### src/rtl/apb_uart_requester_if.sv
// Bundles the request, response and APB requester signals of apb_uart_requester.
// Signal suffixes are from the requester's point of view.
interface apb_uart_requester_if #(
   parameter int AddrWidth = 32,
   parameter int DataWidth = 32
);
   logic                 req_valid_i;
   logic                 req_ready_o;
   logic                 req_write_i;
   logic [AddrWidth-1:0] req_addr_i;
   logic [DataWidth-1:0] req_wdata_i;

   logic                 rsp_valid_o;
   logic                 rsp_ready_i;
   logic [DataWidth-1:0] rsp_rdata_o;
   logic                 rsp_err_o;
   logic                 rsp_timeout_o;

   logic                 psel_o;
   logic                 penable_o;
   logic                 pwrite_o;
   logic [AddrWidth-1:0] paddr_o;
   logic [DataWidth-1:0] pwdata_o;
   logic [DataWidth-1:0] prdata_i;
   logic                 pready_i;
   logic                 pslverr_i;

   modport master (
      input  req_valid_i, req_write_i, req_addr_i, req_wdata_i,
      output req_ready_o,
      output rsp_valid_o, rsp_rdata_o, rsp_err_o, rsp_timeout_o,
      input  rsp_ready_i,
      output psel_o, penable_o, pwrite_o, paddr_o, pwdata_o,
      input  prdata_i, pready_i, pslverr_i
   );

   modport slave (
      output req_valid_i, req_write_i, req_addr_i, req_wdata_i,
      input  req_ready_o,
      input  rsp_valid_o, rsp_rdata_o, rsp_err_o, rsp_timeout_o,
      output rsp_ready_i,
      input  psel_o, penable_o, pwrite_o, paddr_o, pwdata_o,
      output prdata_i, pready_i, pslverr_i
   );
endinterface

### src/rtl/apb_uart_requester.sv
// Single-outstanding APB requester: takes one request, runs SETUP/ACCESS with a
// bounded wait on pready, and holds the response until it is accepted.
module apb_uart_requester #(
   parameter int AddrWidth     = 32,
   parameter int DataWidth     = 32,
   parameter int TimeoutCycles = 16
) (
   input logic                  clk_i,
   input logic                  rst_i,
   apb_uart_requester_if.master bus
);

   localparam int WaitWidth = $clog2(TimeoutCycles);

   typedef enum logic [1:0] {IDLE, SETUP, ACCESS, RESP} state_e;

   state_e               state_q;
   logic [WaitWidth-1:0] wait_q;
   logic                 req_ready_q;
   logic                 psel_q;
   logic                 penable_q;
   logic                 pwrite_q;
   logic [AddrWidth-1:0] paddr_q;
   logic [DataWidth-1:0] pwdata_q;
   logic                 rsp_valid_q;
   logic [DataWidth-1:0] rsp_rdata_q;
   logic                 rsp_err_q;
   logic                 rsp_timeout_q;

   // NOTE: every output is a flop updated with <= in this one block, so no
   // input can reach an output combinationally and the registers update together.
   always_ff @(posedge clk_i) begin
      if (rst_i) begin
         state_q       <= IDLE;
         wait_q        <= '0;
         req_ready_q   <= 1'b1;
         psel_q        <= 1'b0;
         penable_q     <= 1'b0;
         pwrite_q      <= 1'b0;
         paddr_q       <= '0;
         pwdata_q      <= '0;
         rsp_valid_q   <= 1'b0;
         rsp_rdata_q   <= '0;
         rsp_err_q     <= 1'b0;
         rsp_timeout_q <= 1'b0;
      end else begin
         unique case (state_q)
            IDLE: begin
               if (bus.req_valid_i) begin
                  pwrite_q    <= bus.req_write_i;
                  paddr_q     <= bus.req_addr_i;
                  pwdata_q    <= bus.req_write_i ? bus.req_wdata_i : '0;
                  psel_q      <= 1'b1;
                  penable_q   <= 1'b0;
                  req_ready_q <= 1'b0;
                  state_q     <= SETUP;
               end
            end
            SETUP: begin
               penable_q <= 1'b1;
               wait_q    <= '0;
               state_q   <= ACCESS;
            end
            ACCESS: begin
               // A ready completer wins over a timeout landing on the same cycle.
               if (bus.pready_i) begin
                  psel_q        <= 1'b0;
                  penable_q     <= 1'b0;
                  rsp_valid_q   <= 1'b1;
                  rsp_rdata_q   <= pwrite_q ? '0 : bus.prdata_i;
                  rsp_err_q     <= bus.pslverr_i;
                  rsp_timeout_q <= 1'b0;
                  state_q       <= RESP;
               end else if (wait_q == WaitWidth'(TimeoutCycles - 1)) begin
                  psel_q        <= 1'b0;
                  penable_q     <= 1'b0;
                  rsp_valid_q   <= 1'b1;
                  rsp_rdata_q   <= '0;
                  rsp_err_q     <= 1'b1;
                  rsp_timeout_q <= 1'b1;
                  state_q       <= RESP;
               end else begin
                  wait_q <= wait_q + 1'b1;
               end
            end
            RESP: begin
               if (bus.rsp_ready_i) begin
                  rsp_valid_q <= 1'b0;
                  req_ready_q <= 1'b1;
                  state_q     <= IDLE;
               end
            end
            default: state_q <= IDLE;
         endcase
      end
   end

   assign bus.req_ready_o   = req_ready_q;
   assign bus.psel_o        = psel_q;
   assign bus.penable_o     = penable_q;
   assign bus.pwrite_o      = pwrite_q;
   assign bus.paddr_o       = paddr_q;
   assign bus.pwdata_o      = pwdata_q;
   assign bus.rsp_valid_o   = rsp_valid_q;
   assign bus.rsp_rdata_o   = rsp_rdata_q;
   assign bus.rsp_err_o     = rsp_err_q;
   assign bus.rsp_timeout_o = rsp_timeout_q;

endmodule

### src/flat_wrapper.sv
// flat-port wrapper written by rule: the top's interface ports become plain ports
module apb_uart_requester_flat 
#(
   parameter int AddrWidth     = 32,
   parameter int DataWidth     = 32,
   parameter int TimeoutCycles = 16
)
  (clk_i, rst_i, bus_req_valid_i, bus_req_write_i, bus_req_addr_i, bus_req_wdata_i, bus_req_ready_o, bus_rsp_valid_o, bus_rsp_rdata_o, bus_rsp_err_o, bus_rsp_timeout_o, bus_rsp_ready_i, bus_psel_o, bus_penable_o, bus_pwrite_o, bus_paddr_o, bus_pwdata_o, bus_prdata_i, bus_pready_i, bus_pslverr_i);
  apb_uart_requester_if #(.AddrWidth(AddrWidth), .DataWidth(DataWidth)) bus_i ();
  input logic clk_i;
  input logic rst_i;
  input wire logic [$bits(bus_i.req_valid_i)-1:0] bus_req_valid_i;
  input wire logic [$bits(bus_i.req_write_i)-1:0] bus_req_write_i;
  input wire logic [$bits(bus_i.req_addr_i)-1:0] bus_req_addr_i;
  input wire logic [$bits(bus_i.req_wdata_i)-1:0] bus_req_wdata_i;
  output wire logic [$bits(bus_i.req_ready_o)-1:0] bus_req_ready_o;
  output wire logic [$bits(bus_i.rsp_valid_o)-1:0] bus_rsp_valid_o;
  output wire logic [$bits(bus_i.rsp_rdata_o)-1:0] bus_rsp_rdata_o;
  output wire logic [$bits(bus_i.rsp_err_o)-1:0] bus_rsp_err_o;
  output wire logic [$bits(bus_i.rsp_timeout_o)-1:0] bus_rsp_timeout_o;
  input wire logic [$bits(bus_i.rsp_ready_i)-1:0] bus_rsp_ready_i;
  output wire logic [$bits(bus_i.psel_o)-1:0] bus_psel_o;
  output wire logic [$bits(bus_i.penable_o)-1:0] bus_penable_o;
  output wire logic [$bits(bus_i.pwrite_o)-1:0] bus_pwrite_o;
  output wire logic [$bits(bus_i.paddr_o)-1:0] bus_paddr_o;
  output wire logic [$bits(bus_i.pwdata_o)-1:0] bus_pwdata_o;
  input wire logic [$bits(bus_i.prdata_i)-1:0] bus_prdata_i;
  input wire logic [$bits(bus_i.pready_i)-1:0] bus_pready_i;
  input wire logic [$bits(bus_i.pslverr_i)-1:0] bus_pslverr_i;
  assign bus_i.req_valid_i = bus_req_valid_i;
  assign bus_i.req_write_i = bus_req_write_i;
  assign bus_i.req_addr_i = bus_req_addr_i;
  assign bus_i.req_wdata_i = bus_req_wdata_i;
  assign bus_req_ready_o = bus_i.req_ready_o;
  assign bus_rsp_valid_o = bus_i.rsp_valid_o;
  assign bus_rsp_rdata_o = bus_i.rsp_rdata_o;
  assign bus_rsp_err_o = bus_i.rsp_err_o;
  assign bus_rsp_timeout_o = bus_i.rsp_timeout_o;
  assign bus_i.rsp_ready_i = bus_rsp_ready_i;
  assign bus_psel_o = bus_i.psel_o;
  assign bus_penable_o = bus_i.penable_o;
  assign bus_pwrite_o = bus_i.pwrite_o;
  assign bus_paddr_o = bus_i.paddr_o;
  assign bus_pwdata_o = bus_i.pwdata_o;
  assign bus_i.prdata_i = bus_prdata_i;
  assign bus_i.pready_i = bus_pready_i;
  assign bus_i.pslverr_i = bus_pslverr_i;
  apb_uart_requester #(.AddrWidth(AddrWidth), .DataWidth(DataWidth), .TimeoutCycles(TimeoutCycles)) u_core (.clk_i(clk_i), .rst_i(rst_i), .bus(bus_i));
endmodule
### config.mk
export PLATFORM = asap7
export DESIGN_NAME = apb_uart_requester_flat
export DESIGN_NICKNAME = d
export VERILOG_FILES = /design/src/rtl/apb_uart_requester_if.sv /design/src/rtl/apb_uart_requester.sv /design/src/flat_wrapper.sv
export SDC_FILE = /design/constraint.sdc
export NUM_CORES = 1
export LEC_CHECK = 0
export BUFFER_PORTS_ARGS = -buffer_cell BUFx2_ASAP7_75t_R
export CORE_MARGIN = 0.5
export CORE_UTILIZATION = 47
export CORNER = WC
export CTS_BUF_LIST = BUFx4_ASAP7_75t_R
export CTS_CLUSTER_DIAMETER = 40
export DETAILED_ROUTE_END_ITERATION = 16
export PLACE_DENSITY = 0.82
export SLEW_MARGIN = 40
export SYNTH_ARGS = -nofsm -noshare
export SYNTH_HDL_FRONTEND = slang
export SYNTH_SLANG_ARGS = --single-unit
### constraint.sdc
# times in ps, capacitances in fF
create_clock -name clk_i -period 370 [get_ports clk_i]
set_input_delay 55.5 -clock clk_i [delete_from_list [all_inputs] [get_ports clk_i]]
set_output_delay 55.5 -clock clk_i [all_outputs]
set_load 5 [all_outputs]
==> flow_results.xml, run 1 <==
<?xml version="1.0" encoding="UTF-8"?>
<metrics>
  <group name="outcome">
    <metric name="run_status" unit="">finished, final reports clean</metric>
  </group>
  <group name="floorplanning">
    <metric name="die_footprint" unit="sq um">177</metric>
    <metric name="floorplan.initialDensity" unit="%">47.9</metric>
    <metric name="chipWidth" unit="um">13.3</metric>
    <metric name="placement_rows" unit="">45</metric>
    <metric name="die_y_extent" unit="um">13.3</metric>
    <metric name="pin_count" unit="">206</metric>
    <metric name="floorplan.core_area" unit="sq um">149</metric>
  </group>
  <group name="routing">
    <metric name="vias_per_cell" unit="">6.26</metric>
    <metric name="route.antenna.remaining_nets" unit="">0</metric>
    <metric name="finalWirelength" unit="um">1460</metric>
    <metric name="drtPass1Iterations" unit="">4</metric>
    <metric name="detail_route.drc_violations" unit="">0</metric>
    <metric name="routed-via-count" unit="">5605</metric>
    <metric name="detail_route.iter0.violations" unit="">120</metric>
    <metric name="routed_wire_length_per_instance" unit="um">1.63</metric>
  </group>
  <group name="power_and_ir_drop">
    <metric name="total_power" unit="mW">0.579</metric>
    <metric name="cellPowerDensity" unit="mW/mm^2">6470</metric>
    <metric name="ir_drop" unit="V">0.00219</metric>
    <metric name="leak_pwr" unit="nW">1230</metric>
  </group>
  <group name="global_route">
    <metric name="grt_pass1_vias" unit="">5453</metric>
    <metric name="grt_pass1_wl" unit="um">2300</metric>
    <metric name="grt-busiest-layer" unit="">M2</metric>
    <metric name="grt_util_m3" unit="%">18.6</metric>
    <metric name="groute.layer.m4.usage" unit="%">3.41</metric>
    <metric name="grt_max_degree" unit="">42</metric>
    <metric name="grt-ovfl-total" unit="">0</metric>
    <metric name="grt_use_m2" unit="%">21.3</metric>
    <metric name="track_usage" unit="%">9.80</metric>
  </group>
  <group name="place">
    <metric name="dpl.hpwl" unit="um">1040</metric>
    <metric name="port_buffers" unit="">205</metric>
    <metric name="globalplace.congestion" unit="">0.574</metric>
  </group>
  <group name="setup_path">
    <metric name="startpoint_type" unit="">flop</metric>
    <metric name="critical_path.reg2reg.startpoint" unit="">u_core.wait_q[3]</metric>
    <metric name="timing.setup.critical_path_class" unit="">flop to flop</metric>
    <metric name="critical-path-slowest-cell" unit="">DFFHQNx1</metric>
    <metric name="critical-path-max-stage-delay" unit="ps">90</metric>
    <metric name="crit_path_start" unit="">u_core.wait_q[3]</metric>
    <metric name="crit_family" unit="">buffers and inverters</metric>
    <metric name="critPathMaxFanout" unit="">22</metric>
    <metric name="setup.worst_path.end_class" unit="">flop</metric>
    <metric name="cell_chain_of_the_critical_path" unit="">OR4x1, BUFx2, AO211x2, BUFx3, AO21x2</metric>
    <metric name="cp.arrival" unit="ps">450</metric>
    <metric name="worst-endpoint-required" unit="ps">465</metric>
    <metric name="cp.buffers_inverters" unit="">2</metric>
  </group>
  <group name="synthesis">
    <metric name="synth_top_cells_by_count" unit="">INVx1 (113), DFFHQNx1 (109), BUFx2 (69)</metric>
    <metric name="register_bit_count_reported_by_yosys" unit="">109</metric>
    <metric name="synth_most_common_cell" unit="">INVx1</metric>
    <metric name="yosys.area.top_type" unit="">DFFHQNx1</metric>
    <metric name="synth_seq_area_share" unit="%">44.6</metric>
    <metric name="yosys_warn_count" unit="">1</metric>
    <metric name="synthTopCellsByArea" unit="">DFFHQNx1 (45%), AND3x1 (8.2%), BUFx2 (7.1%)</metric>
    <metric name="synth_top_flop_cell" unit="">DFFHQNx1</metric>
    <metric name="synth_fp_nets" unit="">706</metric>
    <metric name="postSynthCellCount" unit="">603</metric>
    <metric name="synth.distinct_cells" unit="">25</metric>
    <metric name="post-synth-top-area-fraction" unit="%">44.6</metric>
    <metric name="syn_area_per_cell" unit="sq um">0.118</metric>
    <metric name="async_flop_share" unit="%">0</metric>
    <metric name="syn-cell-area" unit="sq um">71.3</metric>
  </group>
  <group name="layout">
    <metric name="filler_cell_count" unit="">733</metric>
    <metric name="number_of_diodes_added_for_antenna_fixing" unit="">0</metric>
    <metric name="area_growth_syn_to_fin" unit="%">25.6</metric>
    <metric name="num-nets-final" unit="">904</metric>
    <metric name="proportion_of_layout_cells_with_a_drive_suffix_above_1" unit="%">51.7</metric>
  </group>
  <group name="sta">
    <metric name="fin_crit_sh" unit="%">96.0</metric>
    <metric name="setup_viol" unit="">0</metric>
    <metric name="final_hold_viol_count" unit="">0</metric>
    <metric name="fin_worst_skew" unit="ps">6.27</metric>
    <metric name="maxSlewViolCount" unit="">0</metric>
    <metric name="final.min_clock_period" unit="ps">355</metric>
    <metric name="timing.hold.ws" unit="ps">8.07</metric>
    <metric name="grt_setup_unrepaired" unit="">no</metric>
    <metric name="pin_slew_with_the_least_headroom_to_its_limit" unit="ps">173</metric>
    <metric name="relSlewSlack" unit="%">45.8</metric>
    <metric name="maxClockFrequency" unit="GHz">2.82</metric>
  </group>
  <group name="clock_network">
    <metric name="cts_tree" unit="">built</metric>
    <metric name="clock-root-buffer" unit="">BUFx4</metric>
    <metric name="cts_buffer_depth" unit="">2</metric>
    <metric name="htree_num_levels" unit="">3</metric>
    <metric name="path_clk_slew" unit="ps">45</metric>
    <metric name="cts-buffers-inserted" unit="">9</metric>
    <metric name="clock_sink_count" unit="">109</metric>
    <metric name="clk-insertion-delay-late" unit="ps">96</metric>
  </group>
  <group name="hold_path">
    <metric name="source_of_the_worst_hold_timing_path" unit="">bus_prdata_i[5]</metric>
    <metric name="hold_path_class" unit="">input pin to flop</metric>
  </group>
  <group name="flow_run">
    <metric name="max-cap-violations" unit="">0</metric>
  </group>
</metrics>
final timing paths:
| kind | to | slack, ps | cells after the start |
|---|---|---|---|
| max reg2reg | u_core.bus.rsp_rdata_o[23] | 15 | 5 |
| min reg2reg | u_core.bus.rsp_timeout_o | 104 | 2 |
| min | u_core.bus.rsp_rdata_o[5] | 8 | 3 |
| max | u_core.bus.rsp_rdata_o[23] | 15 | 5 |
cells in the final DEF (no fill, tap or decap), drive strengths merged:
cell    count
AND2       33
AND3       67
AND4        1
AND5        1
AO21       71
AO211       1
AO221       1
AOI21       2
AOI211      1
BUF       271
DFFHQN    109
INV       121
NAND2       4
NOR2       35
OA21        4
OA211      37
OAI21       1
OR2        33
OR3         5
OR4         7
OR5         1
per-stage QoR:
step           TNS, ps  setup slack (ps)  cells  util [%]  cell area [sq um]
2_1_floorplan     -870             -30.8    603         -               71.3
3_3_place_gp         0              13.6    844      57.2               85.2
3_5_place_dp         0              5.73    846      57.5               85.6
4_1_cts              0              10.8    867      58.7               87.4
5_1_grt              0              3.36    896      60.1               89.6
6_report             0              14.8    896      60.1               89.6
worst register-to-register path, delay by kind of cell (launching register included):
| kind | cells | stage delay [ps] |
|---|---|---|
| compound gates | 2 | 98 |
| buf+inv | 2 | 95 |
| flops | 1 | 90 |
| simple gates | 1 | 71 |
report_power, final:
part	internal, mW	switching, mW	total, mW
sequential	0.296	0.00602	0.302
clock	0.0406	0.0885	0.129
combinational	0.0668	0.0799	0.148
total	0.404	0.174	0.579
state kept, by name (all words and copies together) (netlist names):
register / flops
u_core.bus.pwdata_o: 32
u_core.bus.pwrite_o: 1
u_core.bus.rsp_err_o: 1
u_core.bus.rsp_rdata_o: 32
u_core.state_q: 2
u_core.wait_q: 4
u_core.bus.req_ready_o: 1
u_core.bus.penable_o: 1
u_core.bus.psel_o: 1
u_core.bus.rsp_timeout_o: 1
u_core.bus.rsp_valid_o: 1
u_core.bus.paddr_o: 32
area by class of cell:
cell class	instances	area (sq um)	share of cell area, %
tap	90	2.62	2.93
multi-input combinational	305	28.8	32.1
clock inverter	7	0.510	0.570
sequential	109	31.8	35.5
timing repair buffer	262	19.9	22.2
inverter	114	5.03	5.62
clock buffer	9	0.919	1.03
cells by family (layout without fill, tap and decap cells):
family	Yosys count	after routing	synth area share (%)
buf+inv	189	392	15.1
compound gates	118	118	17.2
flops	109	109	44.6
simple gates	187	187	23.2
metal layers:
metal  vias up  routed length, um
M1        2272                  -
M2        2779                532
M3         422                673
M4         130                158
M5           2                 97
M6           0                  0
M7           -                  0
what timing repair did:
| item | in CTS | in global routing |
|---|---|---|
| hold buffers | 3 | 27 |
| endpoints found under the hold margin | 3 | 27 |
| setup buffers | 2 | 2 |
| endpoints found under the setup margin | 3 | 9 |
| gates resized for setup | 0 | 1 |
No activity file was read; power rests on OpenSTA's default activity.
==> inputs of run 2 (changes only) <==
Settings changed: CORE_UTILIZATION 47 to 45, PLACE_DENSITY 0.82 to 0.76.
Clock period 370 ps to 345 ps, I/O delays scaled along.
==> run 2 against run 1 <==
Compared with the run above: the run now ends with setup timing unresolved; non-clock buffer count rose by 15; register-to-register slack got worse by 18 ps; via count rose by 1.3%; sequential power rose by 7.3%; final area rose by 2.1%; critical path type unchanged; critical endpoint is now u_core.bus.paddr_o[13].
==> flow_results.xml, run 2 (same netlist as run 1, synthesis figures left out) <==
<?xml version="1.0" encoding="UTF-8"?>
<metrics>
  <group name="outcome">
    <metric name="run_status" unit="">finished with violations</metric>
    <metric name="violations" unit="">setup timing</metric>
  </group>
  <group name="floorplanning">
    <metric name="placement_rows" unit="">46</metric>
    <metric name="floorplan.core_area" unit="sq um">156</metric>
    <metric name="pin_count" unit="">206</metric>
    <metric name="floorplan.initialDensity" unit="%">45.8</metric>
    <metric name="die_y_extent" unit="um">13.6</metric>
    <metric name="die_footprint" unit="sq um">185</metric>
    <metric name="chipWidth" unit="um">13.6</metric>
  </group>
  <group name="place">
    <metric name="area_of_placed_instances" unit="sq um">85.8</metric>
    <metric name="port_buffers" unit="">205</metric>
    <metric name="globalplace.congestion" unit="">0.554</metric>
    <metric name="placement.setup.worst_slack" unit="ps">0.175</metric>
    <metric name="dpl.hpwl" unit="um">1070</metric>
  </group>
  <group name="clock_network">
    <metric name="cts-buffers-inserted" unit="">9</metric>
    <metric name="clk-insertion-delay-late" unit="ps">96</metric>
    <metric name="cts_buffer_depth" unit="">2</metric>
    <metric name="htree_num_levels" unit="">3</metric>
    <metric name="cts_tree" unit="">built</metric>
    <metric name="path_clk_slew" unit="ps">46</metric>
    <metric name="clock_sink_count" unit="">109</metric>
    <metric name="clock-root-buffer" unit="">BUFx4</metric>
  </group>
  <group name="sta">
    <metric name="fin_crit_sh" unit="%">101</metric>
    <metric name="final_hold_viol_count" unit="">0</metric>
    <metric name="setup_viol" unit="">23</metric>
    <metric name="final.min_clock_period" unit="ps">348</metric>
    <metric name="relSlewSlack" unit="%">46.3</metric>
    <metric name="maxSlewViolCount" unit="">0</metric>
    <metric name="postLayoutSetupSlackWorst" unit="ps">-2.83</metric>
    <metric name="pin_slew_with_the_least_headroom_to_its_limit" unit="ps">172</metric>
    <metric name="fin_worst_skew" unit="ps">7.07</metric>
    <metric name="maxClockFrequency" unit="GHz">2.87</metric>
    <metric name="grt_setup_unrepaired" unit="">yes</metric>
  </group>
  <group name="routing">
    <metric name="m3_length" unit="um">743</metric>
    <metric name="routed_wire_length_per_instance" unit="um">1.68</metric>
    <metric name="drtPass1Iterations" unit="">3</metric>
    <metric name="routed-via-count" unit="">5677</metric>
    <metric name="vias_per_cell" unit="">6.22</metric>
    <metric name="wirelength_m2" unit="um">549</metric>
    <metric name="detail_route.iter0.violations" unit="">162</metric>
    <metric name="detail_route.drc_violations" unit="">0</metric>
    <metric name="total_length_of_routed_m4_wires" unit="um">125</metric>
    <metric name="route.antenna.remaining_nets" unit="">0</metric>
    <metric name="finalWirelength" unit="um">1530</metric>
  </group>
  <group name="hold_path">
    <metric name="source_of_the_worst_hold_timing_path" unit="">bus_req_valid_i</metric>
    <metric name="hold_path_class" unit="">input pin to flop</metric>
  </group>
  <group name="power_and_ir_drop">
    <metric name="cellPowerDensity" unit="mW/mm^2">6940</metric>
    <metric name="power.combinational.fraction" unit="%">26.3</metric>
    <metric name="clock_power_share" unit="%">22.7</metric>
    <metric name="p_int" unit="mW">0.443</metric>
    <metric name="sw_frac_of_total" unit="%">30.0</metric>
    <metric name="ir_drop" unit="V">0.00239</metric>
    <metric name="sequential_cell_fraction_of_total_power" unit="%">51.1</metric>
    <metric name="leak_pwr" unit="nW">1280</metric>
    <metric name="p_sw" unit="mW">0.190</metric>
  </group>
  <group name="setup_path">
    <metric name="critical_path.reg2reg.startpoint" unit="">u_core.state_q[0]</metric>
    <metric name="crit_path_start" unit="">u_core.state_q[0]</metric>
    <metric name="cp.arrival" unit="ps">441</metric>
    <metric name="startpoint_type" unit="">flop</metric>
    <metric name="crit_family" unit="">simple AND/OR/NAND/NOR gates</metric>
    <metric name="critical-path-slowest-cell" unit="">DFFHQNx1</metric>
    <metric name="critical-path-max-stage-delay" unit="ps">104</metric>
    <metric name="worst-endpoint-required" unit="ps">439</metric>
    <metric name="critPathMaxFanout" unit="">23</metric>
    <metric name="timing.setup.critical_path_class" unit="">flop to flop</metric>
    <metric name="cell_chain_of_the_critical_path" unit="">INVx2, OR3x2, BUFx12f, OR2x2, OA211x2</metric>
    <metric name="cp.buffers_inverters" unit="">2</metric>
    <metric name="setup.worst_path.end_class" unit="">flop</metric>
  </group>
  <group name="layout">
    <metric name="area_growth_syn_to_fin" unit="%">28.3</metric>
    <metric name="layout.cells.most_common" unit="">BUFx2</metric>
    <metric name="number_of_diodes_added_for_antenna_fixing" unit="">0</metric>
    <metric name="final_util" unit="%">58.8</metric>
    <metric name="num-nets-final" unit="">919</metric>
    <metric name="layout_common_cells" unit="">BUFx2 (255), INVx1 (111), DFFHQNx1 (109)</metric>
    <metric name="postLayoutCellArea" unit="sq um">91.4</metric>
    <metric name="proportion_of_layout_cells_with_a_drive_suffix_above_1" unit="%">52.9</metric>
  </group>
  <group name="global_route">
    <metric name="grt_max_degree" unit="">70</metric>
    <metric name="grt_pass1_vias" unit="">5522</metric>
    <metric name="grt-ovfl-total" unit="">0</metric>
    <metric name="grt_pass1_wl" unit="um">2370</metric>
    <metric name="track_usage" unit="%">9.95</metric>
  </group>
  <group name="flow_run">
    <metric name="max-cap-violations" unit="">0</metric>
  </group>
</metrics>
run 2: cell count changes in the layout (fill, tap and decap cells not counted), sizes merged:
cell	previous run	this run
BUF	271	287
INV	121	120
run 2: cell type report:
cell class | instances | area [sq um]
clock buffer | 10 | 1.02
sequential | 109 | 31.8
tap | 92 | 2.68
fill | 800 | 64.2
timing repair buffer | 277 | 21.7
clock inverter | 6 | 0.467
multi-input combinational | 305 | 28.8
inverter | 114 | 5.03
run 2: metal layers:
metal / share of wire (%) / GRT usage [%]
M2: 36 / 20.9
M7: 0.52 / 0.442
M3: 49 / 19.9
M5: 6.8 / 4.45
M6: 0 / 0.0367
M4: 8.2 / 3.06
run 2: tightest hold or removal path: stages:
cell	delay, ps
BUFx2	24
AO21x1	29
NAND2x1	11
AO21x1	30
run 2: through the flow:
step / hold slack, ps / power [mW] / TNS (ps) / std cells
final: 22.0 / 0.635 / -32.0 / 913
after global routing: 15.5 / 0.652 / -439 / 913
after CTS: 18.9 / 0.630 / -39.9 / 900
after detailed placement: 101 / 0.491 / 0 / 850
after global placement: 102 / 0.489 / 0 / 850
after floorplan: 79.0 / 0.464 / -2565 / 603
run 2: power groups by stage:
| stage | sequential [mW] | combinational [mW] | clock [mW] |
|---|---|---|---|
| after global routing | 0.325 | 0.173 | 0.154 |
| after global placement | 0.337 | 0.152 | 0 |
| after floorplan | 0.337 | 0.127 | 0 |
| after CTS | 0.324 | 0.160 | 0.146 |
| final | 0.324 | 0.167 | 0.144 |
| after detailed placement | 0.337 | 0.154 | 0 |
run 2: timing repair:
action,CTS,global route
hold endpoints to repair,33,0
setup buffers,1,8
pin swaps,0,18
gates resized for setup,2,18
cloned,0,6
setup endpoints to repair,36,80
hold buffers,33,0
run 2: worst paths after layout:
check / to / slack, ps / cells past startpoint
max: u_core.bus.paddr_o[13] / -3 / 5
min: u_core.bus.req_ready_o / 22 / 4
max reg2reg: u_core.bus.paddr_o[13] / -3 / 5
min reg2reg: u_core.bus.psel_o / 103 / 2
==> inputs of run 3 (changes only) <==
Settings changed: PLACE_DENSITY 0.76 to not set, PLACE_DENSITY_LB_ADDON set to 0.08.
==> run 3 against run 2 <==
Compared with the run above: the run now ends clean; routed wire length down 5.4%; critical path depth unchanged; hold slack worse by 15 ps; final area down 1.5%; first-iteration DRC count down 40%; clock skew up 0.24 ps; setup slack better by 4.1 ps; fmax up 1.2%; clock power about the same; critical path type unchanged; critical endpoint is now u_core.bus.rsp_rdata_o[26]; largest cell class unchanged.
==> flow_results.xml, run 3 (same netlist as run 1, synthesis figures left out) <==
<?xml version="1.0" encoding="UTF-8"?>
<metrics>
  <group name="outcome">
    <metric name="run_status" unit="">finished, final reports clean</metric>
  </group>
  <group name="layout">
    <metric name="layout_common_cells" unit="">BUFx2 (250), INVx1 (111), DFFHQNx1 (109)</metric>
    <metric name="number_of_diodes_added_for_antenna_fixing" unit="">0</metric>
    <metric name="num-nets-final" unit="">907</metric>
    <metric name="filler_cell_count" unit="">898</metric>
    <metric name="area_growth_syn_to_fin" unit="%">26.3</metric>
    <metric name="postLayoutCellArea" unit="sq um">90.0</metric>
    <metric name="proportion_of_layout_cells_with_a_drive_suffix_above_1" unit="%">51.9</metric>
    <metric name="layout.cells.most_common" unit="">BUFx2</metric>
  </group>
  <group name="power_and_ir_drop">
    <metric name="cellPowerDensity" unit="mW/mm^2">6960</metric>
    <metric name="total_power" unit="mW">0.627</metric>
    <metric name="ir_drop" unit="V">0.00210</metric>
    <metric name="leak_pwr" unit="nW">1240</metric>
  </group>
  <group name="routing">
    <metric name="drtPass1Iterations" unit="">4</metric>
    <metric name="detail_route.iter0.violations" unit="">98</metric>
    <metric name="detail_route.drc_violations" unit="">0</metric>
    <metric name="routed-via-count" unit="">5644</metric>
    <metric name="vias_per_cell" unit="">6.26</metric>
    <metric name="finalWirelength" unit="um">1450</metric>
    <metric name="route.antenna.remaining_nets" unit="">0</metric>
    <metric name="routed_wire_length_per_instance" unit="um">1.61</metric>
  </group>
  <group name="sta">
    <metric name="final.min_clock_period" unit="ps">344</metric>
    <metric name="postLayoutSetupSlackWorst" unit="ps">1.22</metric>
    <metric name="relSlewSlack" unit="%">57.9</metric>
    <metric name="grt_setup_unrepaired" unit="">yes</metric>
    <metric name="maxClockFrequency" unit="GHz">2.91</metric>
    <metric name="fin_crit_sh" unit="%">99.6</metric>
    <metric name="fin_worst_skew" unit="ps">7.31</metric>
    <metric name="maxSlewViolCount" unit="">0</metric>
    <metric name="final_hold_viol_count" unit="">0</metric>
    <metric name="setup_viol" unit="">0</metric>
    <metric name="pin_slew_with_the_least_headroom_to_its_limit" unit="ps">135</metric>
  </group>
  <group name="setup_path">
    <metric name="setup.worst_path.end_class" unit="">flop</metric>
    <metric name="critPathMaxFanout" unit="">35</metric>
    <metric name="timing.setup.critical_path_class" unit="">flop to flop</metric>
    <metric name="cp.arrival" unit="ps">422</metric>
    <metric name="worst-endpoint-required" unit="ps">423</metric>
    <metric name="crit_path_start" unit="">u_core.wait_q[3]</metric>
    <metric name="critical_path.reg2reg.startpoint" unit="">u_core.wait_q[3]</metric>
    <metric name="startpoint_type" unit="">flop</metric>
  </group>
  <group name="clock_network">
    <metric name="clock-root-buffer" unit="">BUFx4</metric>
    <metric name="cts_tree" unit="">built</metric>
    <metric name="cts-buffers-inserted" unit="">9</metric>
    <metric name="clock_sink_count" unit="">109</metric>
    <metric name="clk-insertion-delay-late" unit="ps">97</metric>
    <metric name="htree_num_levels" unit="">3</metric>
    <metric name="cts_buffer_depth" unit="">2</metric>
    <metric name="path_clk_slew" unit="ps">45</metric>
  </group>
  <group name="floorplanning">
    <metric name="die_y_extent" unit="um">13.6</metric>
    <metric name="chipWidth" unit="um">13.6</metric>
    <metric name="pin_count" unit="">206</metric>
    <metric name="floorplan.core_area" unit="sq um">156</metric>
    <metric name="die_footprint" unit="sq um">185</metric>
    <metric name="floorplan.initialDensity" unit="%">45.8</metric>
    <metric name="placement_rows" unit="">46</metric>
  </group>
  <group name="global_route">
    <metric name="grt_pass1_wl" unit="um">2280</metric>
    <metric name="grt_max_degree" unit="">70</metric>
    <metric name="track_usage" unit="%">9.58</metric>
    <metric name="grt_pass1_vias" unit="">5433</metric>
    <metric name="grt-ovfl-total" unit="">0</metric>
  </group>
  <group name="place">
    <metric name="area_of_placed_instances" unit="sq um">85.8</metric>
    <metric name="globalplace.congestion" unit="">0.574</metric>
    <metric name="dpl.hpwl" unit="um">1020</metric>
    <metric name="port_buffers" unit="">205</metric>
    <metric name="placement.setup.worst_slack" unit="ps">2.07</metric>
  </group>
  <group name="flow_run">
    <metric name="max-cap-violations" unit="">0</metric>
  </group>
  <group name="hold_path">
    <metric name="source_of_the_worst_hold_timing_path" unit="">bus_prdata_i[4]</metric>
    <metric name="hold_path_class" unit="">input pin to flop</metric>
  </group>
</metrics>
[run 3: cell count changes in the layout (fill, tap and decap cells not counted), sizes merged]
| cell | before | now |
|---|---|---|
| BUF | 287 | 276 |
| INV | 120 | 119 |
[run 3: worst paths after layout]
check	slack, ps	cells after the start	endpoint
setup reg to reg	1	5	u_core.bus.rsp_rdata_o[26]
hold reg to reg	103	2	u_core.bus.psel_o
hold / removal	7	3	u_core.bus.rsp_rdata_o[4]
setup / recovery	1	5	u_core.bus.rsp_rdata_o[26]
[run 3: stage by stage]
| stage | std cells | hold WS [ps] | util [%] | TNS (ps) |
|---|---|---|---|---|
| 2_1_floorplan | 603 | 79.0 | - | -2565 |
| 3_3_place_gp | 851 | 102 | 55.1 | 0 |
| 3_5_place_dp | 851 | 104 | 55.1 | 0 |
| 4_1_cts | 897 | 1.06 | 57.6 | 0 |
| 5_1_grt | 901 | 0.283 | 57.9 | -155 |
| 6_report | 901 | 6.54 | 57.9 | 0 |
[run 3: layer usage]
metal / share of wire, % / wire length [um] / up-vias / GRT usage, %
M7: 0 / 0 / - / 0
M6: 0 / 0 / 0 / 0
M5: 6.7 / 97 / 0 / 4.66
M4: 9.7 / 141 / 132 / 2.95
M3: 46 / 667 / 379 / 18.7
M2: 37 / 542 / 2855 / 20.6
M1: - / - / 2278 / -
[run 3: final cells by class]
| class | count | area, sq um | share of cell area [%] |
|---|---|---|---|
| inverters | 114 | 5.03 | 5.59 |
| flip-flops and latches | 109 | 31.8 | 35.3 |
| repair buffers | 265 | 20.3 | 22.5 |
| well taps | 92 | 2.68 | 2.98 |
| clock inverters | 5 | 0.350 | 0.389 |
| multi-input cells | 305 | 28.8 | 32.0 |
| clock buffers | 11 | 1.12 | 1.25 |
[run 3: critical path: stages, from the launching register on]
cell      delay (ps)
DFFHQNx1          88
OR4x1             75
AOI211x1          32
BUFx10            51
AND3x1            45
AO21x2            26
[run 3: repair_timing]
| action | in CTS | in global routing |
|---|---|---|
| endpoints found under the hold margin | 30 | 2 |
| pin swaps | 0 | 4 |
| setup buffers | 0 | 2 |
| endpoints found under the setup margin | 38 | 56 |
| resized for setup | 4 | 7 |
| gates cloned | 0 | 0 |
| hold buffers | 30 | 2 |
[run 3: power by group]
part	switching [mW]	internal [mW]
Sequential	0.00622	0.318
Clock	0.0936	0.0492
Combinational	0.0857	0.0730
